**src/rtl/round_robin_arbiter_pkg.sv**
```systemverilog
// rtl/round_robin_arbiter_pkg.sv - shared defaults for the round-robin arbiter
package round_robin_arbiter_pkg;

  localparam int RR_DEFAULT_N = 4;

endpackage

```
**src/rtl/round_robin_arbiter_rr_priority_picker.sv**
```systemverilog
// rtl/round_robin_arbiter_rr_priority_picker.sv - rotating-priority picker, first request above ptr wins
module rr_priority_picker
  import round_robin_arbiter_pkg::*;
#(
  parameter int N  = RR_DEFAULT_N,
  parameter int PW = $clog2(N)
) (
  input  logic [N-1:0]  request,
  input  logic [PW-1:0] ptr,
  output logic [N-1:0]  pick,
  output logic          valid,
  output logic [PW-1:0] pick_index
);

  logic [N-1:0] above_mask;
  logic [N-1:0] masked;
  logic [N-1:0] sel;

  // Bits strictly above ptr; empty when ptr is the top index (shift overflows to zero).
  assign above_mask = ~((N'(2) << ptr) - N'(1));
  assign masked     = request & above_mask;
  assign sel        = (|masked) ? masked : request;
  assign pick       = sel & (~sel + N'(1));
  assign valid      = |request;

  always_comb begin
    pick_index = '0;
    for (int i = 0; i < N; i++) begin
      if (pick[i]) begin
        pick_index = PW'(i);
      end
    end
  end

endmodule

```
**src/rtl/round_robin_arbiter.sv**
```systemverilog
// rtl/round_robin_arbiter.sv - N-way round-robin arbiter with registered one-hot grant and owner lock
module round_robin_arbiter
  import round_robin_arbiter_pkg::*;
#(
  parameter int N = RR_DEFAULT_N
) (
  input  logic         clock,
  input  logic         reset_b,
  input  logic [N-1:0] request,
  input  logic [N-1:0] lock,
  output logic [N-1:0] grant
);

  localparam int PW = $clog2(N);

  logic [N-1:0]  grant_q;
  logic [PW-1:0] ptr_q;
  logic [N-1:0]  pick;
  logic          pick_valid;
  logic [PW-1:0] pick_index;
  logic          hold;

  rr_priority_picker #(
    .N  (N),
    .PW (PW)
  ) u_picker (
    .request    (request),
    .ptr        (ptr_q),
    .pick       (pick),
    .valid      (pick_valid),
    .pick_index (pick_index)
  );

  // Only the current owner's lock bit matters; it holds even if its request dropped.
  assign hold = |(grant_q & lock);

  always_ff @(posedge clock or negedge reset_b) begin
    if (!reset_b) begin
      grant_q <= '0;
      ptr_q   <= PW'(N - 1);
    end else if (hold) begin
      grant_q <= grant_q;
    end else if (pick_valid) begin
      grant_q <= pick;
      ptr_q   <= pick_index;
    end else begin
      grant_q <= '0;
    end
  end

  assign grant = grant_q;

endmodule

```
**config.mk**
```make
export PLATFORM = ihp-sg13g2
export DESIGN_NAME = round_robin_arbiter
export DESIGN_NICKNAME = d
export VERILOG_FILES = /design/src/rtl/round_robin_arbiter_pkg.sv /design/src/rtl/round_robin_arbiter_rr_priority_picker.sv /design/src/rtl/round_robin_arbiter.sv
export SDC_FILE = /design/constraint.sdc
export NUM_CORES = 1
export LEC_CHECK = 0
export CAP_MARGIN = 40
export CELL_PAD_IN_SITES_DETAIL_PLACEMENT = 0
export CELL_PAD_IN_SITES_GLOBAL_PLACEMENT = 1
export CORE_AREA = 18 18 81 84
export DETAILED_ROUTE_END_ITERATION = 12
export DIE_AREA = 0 0 99 102
export DONT_BUFFER_PORTS = 1
export GPL_ROUTABILITY_DRIVEN = 0
export PLACE_DENSITY_LB_ADDON = 0.3
export SLEW_MARGIN = 20
export SYNTH_ARGS = -nofsm -noshare
export SYNTH_HDL_FRONTEND = slang
export SYNTH_SLANG_ARGS = --single-unit
```
**constraint.sdc**
```tcl
create_clock -name clock -period 1.1 [get_ports clock]
set_clock_uncertainty 0.2 [all_clocks]
set_input_delay 0.055 -clock clock [delete_from_list [all_inputs] [get_ports clock]]
set_output_delay 0.055 -clock clock [all_outputs]
set_load 0.02 [all_outputs]
```
; ---- Word level (Yosys, flattened, before mapping)
; Cells that the tools add are included.
[word_totals]
ff_bits = 6
inputBits = 10
output_inout_bits = 4
elab_cells = 20
[classes]
addsub = 2
shift = 1
n_mux = 5
bitwise_logic = 6
n_reduce_logical = 4
[op_table]
columns = cell, n
row1 = $and 4x4->4, 3
row2 = $reduce_or 4->1, 3
row3 = $mux 4, 2
row4 = $not 4->4, 2
row5 = $add 4x1->4 const B, 1
row6 = $mux 2, 2
row7 = $shl 2x2->4 const A, 1
row8 = $sub 4x2->4 const B, 1
row9 = $reduce_and 2->1, 1
row10 = $mux 1, 1
row11 = $not 1->1, 1

; ---- Logic depth before layout (Yosys ltp)
; Gate-level depths: netlist of run 1.
[depth]
word_depth = 12
depth_mapped = 5
ltp_nobuf = 4

; ---- Cells and area by module
; From an unflattened synthesis of run 1, not the netlist that was laid out.
[hier_totals]
cells_unflattened = 61
area_unflattened_um2 = 847.2
[by_module_without_submodules]
columns = module, instances, cells_each, area_each_um2
row1 = round_robin_arbiter, 1, 24, 502.5
row2 = rr_priority_picker, 1, 37, 344.7

; ---- Least setup slack after synthesis of run 1
; OpenSTA, ideal clock, no wires.
[synth_timing]
path_type = register to register
start = register grant_q[0] (netlist: grant[0])
end = register ptr_q[1]
setup_time_ns = 0.119
arrival_time_ns = 0.838
t_required_ns = 0.781
path_slack_ns = -0.057
path_stages_with_launch = 5
synth_period_minus_slack_ns = 1.157
cell_sequence = dfrbpq_1 a22oi_1 nand3_1 or2_1 mux2_1
[synth_between]
elab_chain_len = 4
[synth_rtl]
columns = item, line
row1 = from (decl), round_robin_arbiter.sv:16  ; logic [N-1:0] grant_q;
row2 = from (signal assigned), round_robin_arbiter.sv:42  ; grant_q <= grant_q;
row3 = from (signal assigned), round_robin_arbiter.sv:44  ; grant_q <= pick;
row4 = $and 4x4->4, round_robin_arbiter.sv:35  ; assign hold = |(grant_q & lock);
row5 = $reduce_or 4->1, round_robin_arbiter.sv:35
row6 = $not 1->1 (no source line), -
row7 = $reduce_and 2->1 (no source line), -
row8 = to (signal assigned), round_robin_arbiter.sv:40  ; ptr_q <= PW'(N - 1);
row9 = to (signal assigned), round_robin_arbiter.sv:45  ; ptr_q <= pick_index;
row10 = to (decl), round_robin_arbiter.sv:17  ; logic [PW-1:0] ptr_q;
; Every way passes these cells.
; A chain may end at the register's enable or synchronous reset.

; ---- Worst setup path after layout of run 1
[layout_timing]
start = input port request[1]
end = register grant_q[2] (netlist: grant[2])
[layout_between]
elab_chain_len = 7
word_cells_on_any_way = 8
cone_classes = add/sub (1) / mux (2) / bitwise (3) / reduce/logical (2)
[layout_rtl]
columns = item, line
row1 = from (decl), round_robin_arbiter.sv:9  ; input logic [N-1:0] request,
row2 = $and 4x4->4, round_robin_arbiter_rr_priority_picker.sv:21  ; assign masked = request & above_mask;
row3 = $reduce_or 4->1, round_robin_arbiter_rr_priority_picker.sv:22  ; assign sel = (|masked) ? masked : request;
row4 = $mux 4, round_robin_arbiter_rr_priority_picker.sv:22
row5 = $not 4->4, round_robin_arbiter_rr_priority_picker.sv:23  ; assign pick = sel & (~sel + N'(1));
row6 = $add 4x1->4, round_robin_arbiter_rr_priority_picker.sv:23
row7 = $and 4x4->4, round_robin_arbiter_rr_priority_picker.sv:23
row8 = $mux 4 *, round_robin_arbiter.sv:43  ; end else if (pick_valid) begin
; Every way passes the cells marked *; elsewhere a longest branch is shown, timed or not.

==> impl_metrics.tcl, run 1 <==
set metrics [dict create \
    status "finished with violations" \
    violations "negative hold slack" \
    dpl.hpwl_um 1382 \
    drive_gt1_share_pct 14.08 \
    core_area_mm2 0.004010 \
    max-vdd-ir-drop_mv 5.669 \
    drv_cap 0 \
    clock_path_buffers 2 \
    nNetsFinal 82 \
    vias_per_cell 6.042 \
    drc 0 \
    final_area_um2 958.0 \
    startpoint_type "primary input" \
    wire_per_inst_um 25.37 \
    synthesis.instances 54 \
    dr.pass1.iters 3 \
    end_kind "flip-flop" \
    clkSlewWorstSetupHoldPaths_ns 0.05 \
    max_stage_delay_ns 0.43 \
    ioPinCount 14 \
    fin_crit_sh_pct 96.82 \
    arrival_ns 0.90 \
    max_freq_mhz 939.0 \
    hp-class "in -> reg" \
    vias 429 \
    seq_area_um2 299.4 \
    powerDensity_mw_per_mm2 1132 \
    post-route-min-period_ns 1.065 \
    multi_input_area_um2 446.3 \
    cp_top_family "buffers and inverters" \
    die_h_um 102 \
    worst_pin_slew_ns 0.1797 \
    ys_seq_area_share_pct 38.21 \
    port_buffers 0 \
    first_global_vias 451 \
    syn_area_per_cell_um2 14.25 \
    grt_max_degree 9 \
    die_x_um 99 \
    max_slew_margin_pct 92.83 \
    cp_num_buf_inv 1 \
    die-area_mm2 0.01010 \
    grt_first_pass_wirelength_um 2872 \
    row_count 17 \
    fill_cells 290 \
    rsz0062_at_grt "yes" \
    yosysUniqueCellTypes 20 \
    syn_nets 64 \
    syn_area_um2 769.3 \
    drt-total-wl_um 1801 \
    synth_warnings 1 \
    area_growth_pct 24.53 \
    worstPathRequired_ns 0.93 \
    drt_iter0_markers 20 \
    finalHoldViolations 3 \
    initial_core_util_pct 19.19 \
    setup_viol 0 \
    setup.worst_path.class "in -> reg" \
    root_buffer "buf_2" \
    diodes 0 \
    path_max_fanout 4 \
    fin_ws_ns 0.03500 \
    clk_latency_ns 0.15 \
    post_dp_cell_area_um2 818.3 \
    cts_tree "done" \
    ys_ff_latch 6 \
    tap_cells 0 \
    leakage_nw 193.6 \
    track_usage_pct 2.795 \
    holdWs_ns -0.05854 \
    drv_fanout 0 \
    crit_path_top_delay_cell "dlygate4sd3_1" \
    antenna_found_initial 0 \
    htreeDepth 1 \
    cts_hold_buf 6 \
    setup_tns_ns 0 \
    cts_num_sinks 6 \
    slew_viol_final 0 \
    grt-ovfl-total 0 \
    crit_path_cell_trace "dlygate4sd3_1 -> nor2_1 -> o21ai_1 -> nor3_1 -> a21o_1" \
    drtAntennaViolNets 0 \
    cts_made_buffers 3 \
    dpl_worst_slack_ns 0.07144 \
]
-- routing by layer --
layer	wire (um)	vias up	GRT usage, %
Metal1	-	233	-
Metal2	880	194	5.924
Metal3	918	2	5.277
Metal4	2	0	0
Metal5	0	-	0
-- per-stage QoR --
stage	power [mW]	util, %	cells
6_report	1.085	23.89	71
3_3_place_gp	0.9448	20.41	60
4_1_cts	1.080	23.71	70
5_1_grt	1.165	23.89	71
3_5_place_dp	0.9427	20.41	60
2_1_floorplan	0.8230	-	54
-- what timing repair did --
item / CTS / global route
setup buffers: 0 / 1
gates resized for setup: 0 / 4
setup endpoints to repair: 0 / 4
endpoints found under the hold margin: 12 / 1
-- cell usage in the layout (no fill, tap or decap) --
| cell type | instances |
|---|---|
| inv_1 | 3 |
| dfrbpq_1 | 3 |
| buf_2 | 4 |
| nand3_1 | 3 |
| nand4_1 | 1 |
| mux2_1 | 2 |
| dlygate4sd2_1 | 2 |
| nor4_1 | 1 |
| nor2_1 | 3 |
| inv_2 | 1 |
| a22oi_1 | 2 |
| dfrbpq_2 | 3 |
| and3_1 | 1 |
| a221oi_1 | 1 |
| nand3b_1 | 1 |
| nand2b_1 | 2 |
| dlygate4sd3_1 | 4 |
| mux2_2 | 2 |
| buf_1 | 8 |
| or2_1 | 4 |
| nor3_1 | 4 |
| o21ai_1 | 5 |
| a21o_1 | 3 |
| a21oi_1 | 3 |
| nand2_1 | 5 |
-- state kept, by name, indices dropped and copies added, names as in the netlist --
name   count
grant      4
ptr_q      2
-- cell usage after synthesis, drive strengths merged --
library cell	number	area [um2]
mux2	4	76.20
nor2	3	21.77
inv	4	21.77
a22oi	2	21.70
and3	1	12.70
nand2	5	36.29
a21o	3	38.10
nor3	4	36.29
nand3b	1	12.70
nand3	3	27.22
a21oi	3	27.22
nand2b	2	18.14
nand4	1	10.89
buf	1	7.258
or2	4	36.29
a221oi	1	14.52
dfrbpq	6	293.9
nor4	1	10.89
o21ai	5	45.36
-- layout make-up --
type                    instances  area share (%)
clock buffers                   4           3.598
inverters                       4           2.462
multi-input cells              43           46.59
flip-flops and latches          6           31.25
repair buffers                 14           16.10
-- cells by family after synthesis --
family	synth area share (%)
DFF	38.21
and+or+nand+nor	29.01
buffers and inverters	3.774
muxes	9.907
AOI/OAI and AO/OA	19.10
-- power by group --
group,switching [mW],internal (mW),total [mW]
registers,0.0559,0.452,0.508
clock network,0.0555,0.0638,0.119
logic,0.225,0.233,0.457
total,0.336,0.748,1.08
-- worst paths after layout --
path / startpoint / to / slack, ns / cells after the start
max in group asynchronous: reset_b / grant[1] / 0.36 / 1
min in group asynchronous: reset_b / ptr_q[0] / 0.31 / 1
min reg2reg: ptr_q[0] / ptr_q[0] / 0.18 / 1
max reg2reg: grant[2] / ptr_q[1] / 0.08 / 4
max: request[1] / grant[2] / 0.04 / 5
min: lock[1] / grant[3] / -0.06 / 3
-- worst reg2reg max path: cells and delay by family, from the launching register on --
kind	cells	stage delay, ns
AO/OA/AOI/OAI	1	0.09
multiplexers	1	0.14
AND/OR/NAND/NOR	2	0.29
flip-flops	1	0.19
Power figures use the tool's default switching activity.
==> run 2, diff against run 1 <==
Settings changed: RECOVER_POWER from default to 25.
Clock period 1.1 ns to 0.9 ns, I/O delays scaled along.
==> run 2 against run 1 <==
Effect of this change: the run ends with negative hold slack, negative setup slack unresolved; setup slack got worse by 0.17 ns; die area unchanged; combinational power increased by 49%; critical endpoint is now grant[0]; via count increased by 6.5%; power grew 33%; count of clock-buffer cells in the layout is the same; sequential share of layout area shrank 2.6 points.
==> impl_metrics.tcl, run 2 (same netlist as run 1, synthesis figures left out) <==
set metrics [dict create \
    status "finished with violations" \
    violations "negative hold slack, negative setup slack" \
    die_h_um 102 \
    vias_per_cell 5.935 \
    holdPathStages 4 \
    largest_register_ff_count 4 \
    startpoint_type "primary input" \
    end_kind "flip-flop" \
    drv_fanout 0 \
    powerDensity_mw_per_mm2 1367 \
    setup.worst_path.class "in -> reg" \
    grt_first_pass_wirelength_um 3052 \
    min_from "lock[0]" \
    core_area_mm2 0.004010 \
    comb_power_share_pct 47.3 \
    crit-reg2reg-launch "grant[2]" \
    hp-class "in -> reg" \
    row_count 17 \
    vias 457 \
    path_max_fanout 6 \
    max_slew_margin_pct 92.26 \
    initial_core_util_pct 19.19 \
    max_freq_mhz 969.5 \
    p_sw_share_pct 30.92 \
    finalHoldViolations 1 \
    drt_iter0_markers 23 \
    rsz0062_at_grt "yes" \
    die-area_mm2 0.01010 \
    wire_per_inst_um 25.51 \
    antenna_found_initial 0 \
    layout_commonest_cell "buf_1" \
    grt-ovfl-total 0 \
    p_int_mw 0.9933 \
    fin_ws_ns -0.1315 \
    r2r_end "ptr_q[1]" \
    drive_gt1_share_pct 19.48 \
    slew_viol_final 0 \
    arrival_ns 0.86 \
    cts_tree "done" \
    ioPinCount 14 \
    max-vdd-ir-drop_mv 9.202 \
    diodes 0 \
    nNetsFinal 88 \
    worstPathRequired_ns 0.73 \
    p_seq_share_pct 42.7 \
    die_x_um 99 \
    root_buffer "buf_2" \
    cts_num_sinks 6 \
    hold_end "grant[3]" \
    clkSlewWorstSetupHoldPaths_ns 0.05 \
    port_buffers 0 \
    clkPwrFrac_pct 10.1 \
    cts_made_buffers 3 \
    final_cell_mix "buf_1, dlygate4sd3_1, o21ai_1" \
    dpl.hpwl_um 1483 \
    r2r_slack_ns -0.12 \
    worst_pin_slew_ns 0.1941 \
    p_switching_mw 0.4446 \
    first_global_vias 480 \
    drt-total-wl_um 1964 \
    fin_crit_sh_pct 114.6 \
    drv_cap 0 \
    area_growth_pct 36.79 \
    track_usage_pct 2.858 \
    drtAntennaViolNets 0 \
    grt_max_degree 9 \
    clock_path_buffers 2 \
    clk_latency_ns 0.15 \
    drc 0 \
    setup_viol 5 \
    reg2regPathDepth 4 \
    tap_cells 0 \
    holdWs_ns -0.01235 \
    leakage_nw 187.3 \
    total_power_mw 1.438 \
    dr.pass1.iters 2 \
    htreeDepth 1 \
    post-route-min-period_ns 1.031 \
]
[run 2: per-stage QoR]
| stage | std cells | TNS (ns) | utilization, % | cell area, um2 | setup WS [ns] |
|---|---|---|---|---|---|
| 3_5_place_dp | 65 | -0.5397 | 21.31 | 854.6 | -0.1191 |
| 4_1_cts | 76 | -0.5632 | 25.48 | 1022 | -0.1225 |
| 6_report | 77 | -0.5212 | 26.24 | 1052 | -0.1315 |
| 5_1_grt | 77 | -0.8031 | 26.24 | 1052 | -0.1663 |
| 3_3_place_gp | 65 | -0.5469 | 21.31 | 854.6 | -0.1324 |
| 2_1_floorplan | 54 | -0.7387 | - | 774.7 | -0.2111 |
[run 2: final cells by class]
class | count | area (um2)
Clock buffer | 4 | 34.47
Fill cell | 297 | 2957
Inverter | 4 | 23.59
Multi-Input combinational cell | 43 | 468.1
Sequential cell | 6 | 301.2
Timing Repair Buffer | 20 | 225.0
[run 2: worst max-delay path by stage]
stage / startpoint / end / cells after the start
2_1_floorplan: grant[2] / ptr_q[0] / 4
3_3_place_gp: grant[2] / ptr_q[1] / 4
3_5_place_dp: grant[2] / ptr_q[0] / 4
4_1_cts: grant[2] / ptr_q[1] / 4
5_1_grt: grant[0] / ptr_q[1] / 4
6_report: request[3] / grant[0] / 4
[run 2: metal layers]
layer	track usage [%]	up-vias	wire length, um
Metal5	0	-	0
Metal2	6.065	213	951
Metal4	0	0	0
Metal3	5.388	0	1012
Metal1	-	244	-
[run 2: power groups by stage]
stage / sequential [mW] / combinational (mW) / clock, mW
6_report: 0.614 / 0.680 / 0.145
5_1_grt: 0.626 / 0.751 / 0.165
4_1_cts: 0.613 / 0.683 / 0.149
3_5_place_dp: 0.604 / 0.588 / 0
3_3_place_gp: 0.599 / 0.592 / 0
2_1_floorplan: 0.652 / 0.360 / 0
[run 2: worst max-delay path, stage by stage]
cell and delay [ns]:
dlygate4sd3_1 0.40, nand2b_1 0.10, a221oi_1 0.17, mux2_2 0.15
[run 2: repair_timing]
item                                    4_1_cts  5_1_grt
setup buffers                                 7        1
gates resized for setup                       7        2
pin swaps                                     2        3
endpoints found under the setup margin        6        6
hold buffers                                  5        2
hold endpoints to repair                     12        3
==> run 3, diff against run 2 <==
Settings changed: CTS_CLUSTER_SIZE from default to 8, SYNTH_HIERARCHICAL from default to 1.
==> run 3 against run 2 <==
Effect of this change: the run still ends with negative hold slack, negative setup slack unresolved; setup slack gained 0.0059 ns; cell count up 3.9%; die area is the same; sequential power is essentially flat; first-iteration DRC count increased by 74%; combinational power up 17%; core utilization hardly changed; via count decreased by 1.1%; sequential share of layout area is 0.29 points higher; highest routed layer is now Metal4.
==> impl_metrics.tcl, run 3 <==
set metrics [dict create \
    cp_top_family "flip-flops" \
    syn_nets 71 \
    total_power_mw 1.551 \
    first_global_vias 506 \
    die_x_um 99 \
    dpl.hpwl_um 1412 \
    finalHoldViolations 2 \
    tap_cells 0 \
    fin_crit_sh_pct 113.9 \
    die-area_mm2 0.01010 \
    synth-main-ff-cell "dfrbpq_1" \
    largest_register_ff_count 4 \
    min_from "request[0]" \
    fill_cells 285 \
    drv_fanout 0 \
    metal4_length_um 12 \
    fin_ws_ns -0.1255 \
    holdPathStages 3 \
    cp_common_cell "nand2_2" \
    max_freq_mhz 975.1 \
    clk_latency_ns 0.15 \
    status "finished with violations" \
    root_buffer "buf_2" \
    synth_top_cell_by_area "dfrbpq_1" \
    drt-total-wl_um 1747 \
    vias_per_cell 5.650 \
    cts_num_sinks 6 \
    final_cell_mix "buf_1, o21ai_1" \
    ioPinCount 14 \
    layout_commonest_cell "buf_1" \
    r2r_end "grant[2]" \
    drt-metal2-wl_um 850 \
    worstPathRequired_ns 0.73 \
    diodes 0 \
    crit_path_top_delay_cell "dfrbpq_2" \
    core_area_mm2 0.004010 \
    yosysUniqueCellTypes 17 \
    wire_per_inst_um 21.84 \
    multi_input_area_um2 489.9 \
    die_h_um 102 \
    drc 0 \
    hp-class "in -> reg" \
    ys_seq_area_share_pct 34.70 \
    grt_first_pass_wirelength_um 3002 \
    track_usage_pct 2.680 \
    worst_pin_slew_ns 0.1804 \
    drt_iter0_markers 40 \
    drive_gt1_share_pct 25.00 \
    path_max_fanout 7 \
    clock_path_buffers 2 \
    arrival_ns 0.85 \
    synth_warnings 4 \
    synth_top_area_share_pct 34.70 \
    violations "negative hold slack, negative setup slack" \
    grt-ovfl-total 0 \
    grt_max_degree 9 \
    startpoint_type "flip-flop" \
    nNetsFinal 91 \
    drtAntennaViolNets 0 \
    initial_core_util_pct 21.13 \
    htreeDepth 1 \
    area_growth_pct 24.41 \
    hold_end "ptr_q[0]" \
    cp_num_buf_inv 1 \
    reg2regPathDepth 6 \
    vias 452 \
    wl_metal3_um 884 \
    crit_path_cell_trace "inv_4 -> nand2_2 -> nand2_2 -> a221oi_1 -> and2_1 -> mux2_1" \
    clkSlewWorstSetupHoldPaths_ns 0.04 \
    cts_hold_buf 2 \
    layoutNonFillerInstCount 80 \
    rsz0062_at_grt "yes" \
    max_slew_margin_pct 92.80 \
    dr.pass1.iters 3 \
    synth.most_common_cell "inv_1" \
    synth_area_leaders "dfrbpq_1, mux2_1, o21ai_1" \
    syn_area_per_cell_um2 13.89 \
    drv_cap 0 \
    end_kind "flip-flop" \
    powerDensity_mw_per_mm2 1471 \
    crit-reg2reg-launch "ptr_q[1]" \
    dp.cells 73 \
    max_stage_delay_ns 0.21 \
    cts_tree "done" \
    post-route-min-period_ns 1.026 \
    max-vdd-ir-drop_mv 4.152 \
    antenna_found_initial 0 \
    synth_commonest_cells "inv_1, o21ai_1, dfrbpq_1, mux2_1, nor2_1" \
    cts_made_buffers 3 \
    fin_util_pct 26.29 \
    row_count 17 \
    seq_area_um2 304.8 \
    leakage_nw 188.4 \
    setup_viol 6 \
    ys_ff_latch 6 \
    syn_area_um2 847.3 \
    setup.worst_path.class "reg -> reg" \
    port_buffers 0 \
    r2r_slack_ns -0.13 \
    slew_viol_final 0 \
    holdWs_ns -0.05226 \
    synthesis.instances 61 \
]
run 3: cell types whose count changed after synthesis, sizes merged, moves of 3 or more:
cell   delta
inv       +5
or2       -3
and2      +5
o21ai     +3
nor3      -4
nor2      +3
mux2      +3
a21o      -3
run 3: logic make-up (layout without fill, tap and decap cells):
logic type,after synthesis,count (layout),synth area share [%]
AOI/OAI and AO/OA,17,17,20.33
muxes,7,7,15.21
buffers and inverters,10,29,8.567
and+or+nand+nor,21,21,21.20
DFF,6,6,34.70
run 3: layer usage:
| metal | GRT usage [%] | vias up | part of all wire [%] |
|---|---|---|---|
| Metal5 | 0 | - | 0 |
| Metal4 | 0 | 0 | 0.69 |
| Metal3 | 4.794 | 2 | 51 |
| Metal2 | 6.018 | 198 | 49 |
| Metal1 | - | 252 | - |
run 3: tightest hold or removal path: stages:
cell and delay [ns]:
o21ai_1 0.05, inv_1 0.04, mux2_1 0.09
run 3: area by class of cell:
cell class / count / share of cell area [%]
Clock buffer: 4 / 3.270
Inverter: 9 / 5.508
Multi-Input combinational cell: 45 / 46.47
Sequential cell: 6 / 28.92
Timing Repair Buffer: 16 / 15.83
run 3: how the worst max path moves through the flow:
stage	startpoint	end	slack, ns	cells after the start
global placement	ptr_q[1]	grant[3]	-0.15	7
floorplan	ptr_q[1]	grant[2]	-0.11	7
detailed placement	ptr_q[1]	grant[0]	-0.16	7
global route	ptr_q[1]	ptr_q[0]	-0.21	6
CTS	ptr_q[1]	grant[2]	-0.13	6
finish	ptr_q[1]	grant[2]	-0.13	6
run 3: report_power, final:
group	switching (mW)	internal [mW]
sequential	0.0458	0.571
clock	0.0612	0.0779
combinational	0.363	0.432
run 3: timing repair:
| action | CTS | global route |
|---|---|---|
| gates resized for setup | 5 | 4 |
| setup buffers | 1 | 0 |
| hold endpoints to repair | 9 | 2 |
| pin swaps | 6 | 4 |
| endpoints found under the setup margin | 6 | 6 |
run 3: stage by stage:
| step | cell area, um2 | TNS [ns] | worst slack [ns] |
|---|---|---|---|
| 2_1_floorplan | 858.2 | -0.3389 | -0.1076 |
| 3_3_place_gp | 936.2 | -0.7491 | -0.1538 |
| 3_5_place_dp | 936.2 | -0.7800 | -0.1578 |
| 4_1_cts | 1041 | -0.7420 | -0.1346 |
| 5_1_grt | 1054 | -1.101 | -0.2072 |
| 6_report | 1054 | -0.6966 | -0.1255 |
